[src/rtl/mul_pkg.sv]
// Shared types and constants for the result packing datapath.
// Holds the packing mode, the packer FSM states, the Frodo job size
// constants and the lane reduction helper used by lane_narrow.
package mul_pkg;

  // How 16-bit result lanes are laid into 64-bit BRAM words.
  typedef enum logic {
    PACK_WIDE   = 1'b0,
    PACK_NARROW = 1'b1
  } pack_mode_e;

  // Packer control states.
  typedef enum logic [1:0] {
    ST_IDLE = 2'd0,
    ST_RUN  = 2'd1,
    ST_DONE = 2'd2
  } state_e;

  // Frodo result matrix: 1344 words per job by default.
  localparam int FRODO_WORDS       = 1344;
  localparam int FRODO_NARROW_BITS = 1344 * 8;
  localparam int FRODO_WIDE_BITS   = 1344 * 16;

  // Geometry of one input beat.
  localparam int LANES      = 4;
  localparam int LANE_BITS  = 16;
  localparam int BYTE_BITS  = 8;

  // Reduce one 16-bit lane to a byte; with sat set, an overflowing lane
  // clips to all-ones instead of wrapping.
  function automatic logic [7:0] reduce_lane(input logic [15:0] lane, input bit sat);
    logic [7:0] r;
    if (sat && (|lane[15:8])) r = 8'hFF;
    else                      r = lane[7:0];
    return r;
  endfunction

endpackage

[src/rtl/lane_narrow.sv]
// Squeezes four 16-bit result lanes into four bytes, lane0 into byte0.
// Build option: define RESULT_PACKER_SAT_EN to saturate lanes whose upper
// byte is nonzero to 8'hFF; otherwise each lane is truncated to lane[7:0].
import mul_pkg::*;

module lane_narrow (
  input  logic [63:0] lanes,
  output logic [31:0] bytes
);

`ifdef RESULT_PACKER_SAT_EN
  localparam bit SAT_EN = 1'b1;
`else
  localparam bit SAT_EN = 1'b0;
`endif

  // Per-lane reduction; the lane order is preserved byte for byte.
  always_comb begin
    bytes = '0;
    for (int i = 0; i < LANES; i++) begin
      bytes[i*BYTE_BITS +: BYTE_BITS] = reduce_lane(lanes[i*LANE_BITS +: LANE_BITS], SAT_EN);
    end
  end

endmodule

[src/rtl/result_packer.sv]
// Packs 4x16-bit result beats into 64-bit BRAM words.
// WIDE mode writes every accepted beat unchanged; NARROW mode reduces each
// beat to 32 bits and writes one word per pair of beats, first beat low.
// Each job writes NUM_WORDS words starting at BASE_ADDR, stepping by
// ADDR_STEP, then pulses done. Build option RESULT_PACKER_SAT_EN (see
// lane_narrow) selects saturating instead of truncating narrowing.
import mul_pkg::*;

module result_packer #(
  parameter logic [31:0] BASE_ADDR = 32'd0,
  parameter int          NUM_WORDS = FRODO_WORDS,
  parameter logic [31:0] ADDR_STEP = 32'd1
) (
  input  logic        clk,
  input  logic        rst,
  input  logic        start,
  input  logic        abort,
  input  logic        pack_mode,
  input  logic        in_valid,
  input  logic [63:0] in_data,
  output logic        in_ready,
  output logic [31:0] bram_addr,
  output logic        bram_wen,
  output logic [63:0] bram_wdata,
  output logic        busy,
  output logic        done
);

  localparam logic [31:0] LAST_WORD = 32'(NUM_WORDS - 1);

  state_e      state;
  state_e      state_next;
  pack_mode_e  mode_q;
  logic [31:0] word_cnt;
  logic [31:0] half_q;
  logic        half_valid;
  logic        wen_q;
  logic [63:0] wdata_q;
  logic [31:0] addr_q;
  logic        done_q;

  logic        job_start;
  logic        accept;
  logic        word_done;
  logic        last_word;
  logic [31:0] narrow_bytes;

  lane_narrow u_lane_narrow (
    .lanes (in_data),
    .bytes (narrow_bytes)
  );

  // State register; abort and reset both land the FSM in IDLE.
  always_ff @(posedge clk or posedge rst) begin
    if (rst) state <= ST_IDLE;
    else     state <= state_next;
  end

  // Next state and handshake decode. Abort outranks start and beat
  // acceptance; in_ready is a function of state only.
  always_comb begin
    state_next = state;
    in_ready   = 1'b0;
    busy       = 1'b0;
    job_start  = 1'b0;
    accept     = 1'b0;
    word_done  = 1'b0;
    last_word  = 1'b0;
    case (state)
      ST_IDLE: begin
        if (start && !abort) begin
          job_start  = 1'b1;
          state_next = ST_RUN;
        end
      end
      ST_RUN: begin
        in_ready  = 1'b1;
        busy      = 1'b1;
        accept    = in_valid && !abort;
        word_done = accept && ((mode_q == PACK_WIDE) || half_valid);
        last_word = word_done && (word_cnt == LAST_WORD);
        if (abort)          state_next = ST_IDLE;
        else if (last_word) state_next = ST_DONE;
      end
      ST_DONE: begin
        busy       = 1'b1;
        state_next = ST_IDLE;
      end
      default: state_next = ST_IDLE;
    endcase
  end

  // Datapath: job setup on start, half-word pairing, one-cycle write
  // strobe, address advance after each write and the done pulse.
  always_ff @(posedge clk or posedge rst) begin
    if (rst) begin
      mode_q     <= PACK_WIDE;
      word_cnt   <= '0;
      half_q     <= '0;
      half_valid <= 1'b0;
      wen_q      <= 1'b0;
      wdata_q    <= '0;
      addr_q     <= BASE_ADDR;
      done_q     <= 1'b0;
    end else begin
      wen_q  <= 1'b0;
      done_q <= (state == ST_DONE) && !abort;

      if (wen_q) addr_q <= addr_q + ADDR_STEP;

      if (job_start) begin
        mode_q     <= pack_mode_e'(pack_mode);
        word_cnt   <= '0;
        half_q     <= '0;
        half_valid <= 1'b0;
        addr_q     <= BASE_ADDR;
      end

      if (state == ST_RUN && abort) begin
        half_q     <= '0;
        half_valid <= 1'b0;
      end

      if (accept) begin
        if (mode_q == PACK_WIDE) begin
          wdata_q <= in_data;
          wen_q   <= 1'b1;
        end else if (!half_valid) begin
          half_q     <= narrow_bytes;
          half_valid <= 1'b1;
        end else begin
          wdata_q    <= {narrow_bytes, half_q};
          wen_q      <= 1'b1;
          half_valid <= 1'b0;
        end
        if (word_done) word_cnt <= word_cnt + 32'd1;
      end
    end
  end

  assign bram_wen   = wen_q;
  assign bram_wdata = wdata_q;
  assign bram_addr  = addr_q;
  assign done       = done_q;

endmodule
[config.mk]
export PLATFORM = asap7
export DESIGN_NAME = result_packer
export DESIGN_NICKNAME = d
export VERILOG_FILES = /design/src/rtl/mul_pkg.sv /design/src/rtl/lane_narrow.sv /design/src/rtl/result_packer.sv
export SDC_FILE = /design/constraint.sdc
export NUM_CORES = 1
export LEC_CHECK = 0
export ABC_AREA = 1
export BUFFER_PORTS_ARGS = -buffer_cell BUFx3_ASAP7_75t_R
export CORE_ASPECT_RATIO = 1.5
export CORE_MARGIN = 2.5
export CORE_UTILIZATION = 49
export CORNER = TC
export DETAILED_ROUTE_END_ITERATION = 10
export PLACE_DENSITY = 0.73
export RECOVER_POWER = 100
export SYNTH_ARGS = -nofsm -noshare
export SYNTH_HDL_FRONTEND = slang
export SYNTH_SLANG_ARGS = --single-unit
[constraint.sdc]
# times in ps, capacitances in fF
create_clock -name clk -period 530 [get_ports clk]
set_input_delay 106 -clock clk [delete_from_list [all_inputs] [get_ports clk]]
set_output_delay 106 -clock clk [all_outputs]
set_load 2 [all_outputs]
==> impl_metrics.tcl <==
set metrics [dict create \
    status "complete, no violations" \
    cp_data_required_time_ps 608 \
    setup_ws_ps 87.9 \
    m4WireLength_um 334 \
    power_report.internal_total_w 0.000704 \
    worst_r2r_startpoint "mode_q" \
    pwr-share-seq_pct 38.3 \
    rsz0062_at_grt "no" \
    insertion_delay_ps 86 \
    final_max_slew_viol_count 0 \
    m3_length_mm 1.76 \
    routability_cong 0.563 \
    detailed_place_hpwl_mm 2.65 \
    largest_fanout_of_any_net_on_the_critical_path 75 \
    cts.htree.levels 4 \
    p_sw_w 0.000396 \
    clockRootBuffer "BUFx4" \
    m2Wirelength_mm 1.22 \
    grt_overflow 0 \
    crit_type "register to register" \
    final_antenna_net_count 0 \
    routed_wirelength_mm 3.46 \
    post_drt_wl_per_cell_um 2.16 \
    dp.cells 1568 \
    power.share.clock_pct 28.7 \
    startpoint_type "register" \
    setup_clock_skew_after_layout_ps 6.04 \
    hold_start "in_data[50]" \
    maxSlewHeadroom_pct 27.5 \
    first_global_vias 9594 \
    ioPinCount 170 \
    setup-tns-final_ps 0 \
    antenna-diode-count 0 \
    leakage_nw 118 \
    die_area_um2 508 \
    flow.area_growth_from_synthesis_pct 16.8 \
    post_route_cells_drive_above_1_share_pct 23.5 \
    worstPathArrival_ps 520 \
    vias 10407 \
    drv.max_cap_violation_count 0 \
    finalPower_w 0.00110 \
    crit_path_start "mode_q" \
    irDropWorstVdd_mv 2.76 \
    hold_buffers 0 \
    final-instance-count-excl-fill 1600 \
    yosys_warnings 1 \
    endpoint_kind "register" \
    worst_pin_slew_ps 232 \
    floorplan.die.height_um 26.4 \
    number_of_failing_setup_endpoints_in_the_final_timing_report 0 \
    nNetsFinal 1501 \
    max_freq_ghz 2.26 \
    grt_pass1_wl_mm 5.27 \
    syn_inst 1116 \
    dr.pass1.iters 4 \
    power.switching_fraction_pct 36.0 \
    place_ws_ps 135 \
    drt-initial-drc-count 195 \
    unique_cell_type_count_in_the_yosys_netlist 38 \
    synth_seq_cells 166 \
    drt_drc_violations_left 0 \
    chip_width_um 19.2 \
    finalHoldViolCount 0 \
    synth.yosys.seq_area_share_pct 42.2 \
    cts.clk_slew.worst_paths_ps 17 \
    min_path_type "input pin to register" \
    tritoncts "built" \
    placementRows 78 \
    clockBufferDepth 2 \
    grt.total_usage_pct 8.11 \
    number_of_buffers_created_by_cts 17 \
    io_buffers 169 \
    core_um2 299 \
    start_util_pct 49.9 \
    post-route-min-period_ps 442 \
    pin_count_of_the_biggest_net_entering_global_routing 98 \
    power_density_nw_per_um2 6310 \
    syn_area_um2 149 \
    post_cts.resized_instances 0 \
    avgViaCountPerCell 6.50 \
    post-route-period-util_pct 83.4 \
    clock-sinks 166 \
    post-cts-setup-buffer-count 0 \
    post_synth.cell_area_avg_um2 0.134 \
    comb_power_share_pct 33.0 \
]
==> worst paths after layout <==
kind / to / slack (ps) / depth (start not counted)
setup reg to reg: bram_wdata[63] / 88 / 6
max in group asynchronous: half_q[29] / 309 / 3
min in group asynchronous: half_q[2] / 51 / 2
hold reg to reg: state[1] / 67 / 1
setup / recovery: bram_wdata[63] / 88 / 6
hold / removal: half_q[26] / 41 / 2
==> power by group through the flow <==
stage	clock [W]	sequential, W	combinational [W]
floorplan	0	0.000421	0.000264
global placement	0	0.000429	0.000393
detailed placement	0	0.000428	0.000397
CTS	0.000318	0.000422	0.000398
global route	0.000330	0.000426	0.000387
finish	0.000316	0.000421	0.000363
==> cell type report <==
| type | instances | area (um2) |
|---|---|---|
| flip-flops and latches | 166 | 62.9 |
| multi-input cells | 744 | 73.2 |
| clock inverters | 12 | 1.33 |
| tie cells | 166 | 7.26 |
| inverters | 156 | 6.91 |
| repair buffers | 180 | 14.3 |
| fillers | 1698 | 125 |
| well taps | 156 | 4.55 |
| clock buffers | 20 | 3.85 |
==> metrics by stage <==
| stage | hold slack [ps] | cell area (um2) | utilization [%] |
|---|---|---|---|
| global route | 33.7 | 174 | 58.3 |
| CTS | 36.5 | 177 | 59.1 |
| global placement | 68.1 | 172 | 57.4 |
| finish | 40.8 | 174 | 58.3 |
| floorplan | 63.2 | 156 | - |
| detailed placement | 67.2 | 172 | 57.4 |
==> flip-flops by register name (all words and copies together), names as in the netlist <==
signal / flops
bram_wdata: 64
mode_q: 1
word_cnt: 32
half_valid: 1
bram_wen: 1
half_q: 32
done: 1
state: 2
bram_addr: 32
==> per-layer routing <==
metal	track usage, %	up-vias	part of all wire (%)
M5	2.81	2	4.0
M4	2.68	91	9.7
M3	16.9	514	51
M2	17.0	5807	35
M6	0	0	0
M7	0	-	0
M1	-	3993	-
==> worst max-delay path: stages, from the launching register on <==
cell and delay, ps:
DFFASRHQNx1 73, INVx4 37, NAND2x1 40, AND3x4 104
BUFx2 101, NOR2x1 26, AO21x1 26
==> cell families after synthesis <==
| logic type | Yosys count | synth area share, % |
|---|---|---|
| flops | 166 | 42.2 |
| xor+xnor | 2 | 0.215 |
| buf+inv | 205 | 8.17 |
| simple gates | 495 | 32.3 |
| other cells | 1 | 0.0293 |
| compound gates | 247 | 17.1 |
==> cell usage after synthesis (all sizes together) <==
master,n,area [um2]
AND2,70,6.12
AO22,32,4.64
TIEHI,1,0.0437
AOI22,2,0.292
OR2,3,0.262
NOR3,12,2.19
XNOR2,1,0.160
DFFASRHQN,166,62.9
AND4,8,0.831
NAND3,30,5.07
AO21,145,12.7
NOR2,244,21.8
OA21,11,1.12
XOR2,1,0.160
AOI21,14,1.63
OAI21,39,4.55
OR4,3,0.306
BUF,49,5.26
OR3,6,0.525
AND3,20,1.98
INV,156,6.93
NAND2,99,9.13
AO32,1,0.117
AOI211,3,0.525
==> cell usage in the layout, fill, tap and decap left out, types with 2 or more instances in the layout <==
| master | synthesis | routed |
|---|---|---|
| INVx1 | 151 | 154 |
| AO22x1 | 2 | 7 |
| AND4x1 | 7 | 7 |
| AND2x2 | 70 | 70 |
| INVx3 | 0 | 3 |
| BUFx3 | 8 | 73 |
| AO21x1 | 144 | 144 |
| NOR2x2 | 7 | 4 |
| BUFx6f | 10 | 2 |
| AND3x1 | 18 | 18 |
| AOI211x1 | 3 | 3 |
| DFFASRHQNx1 | 166 | 166 |
| AO22x2 | 30 | 25 |
| NAND2x2 | 8 | 6 |
| OAI21x1 | 39 | 39 |
| OR3x1 | 6 | 6 |
| OR4x1 | 3 | 3 |
| TIEHIx1 | 1 | 166 |
| INVx4 | 1 | 8 |
| BUFx2 | 25 | 106 |
| OR2x2 | 3 | 3 |
| OA21x2 | 11 | 11 |
| AOI22x1 | 2 | 2 |
| AND3x4 | 2 | 2 |
| NOR2x1 | 237 | 240 |
| NOR3x1 | 10 | 12 |
| BUFx10 | 0 | 18 |
| NAND2x1 | 91 | 93 |
| NAND3x1 | 28 | 30 |
| AOI21x1 | 14 | 14 |
No activity file was read; power rests on OpenSTA's default activity.
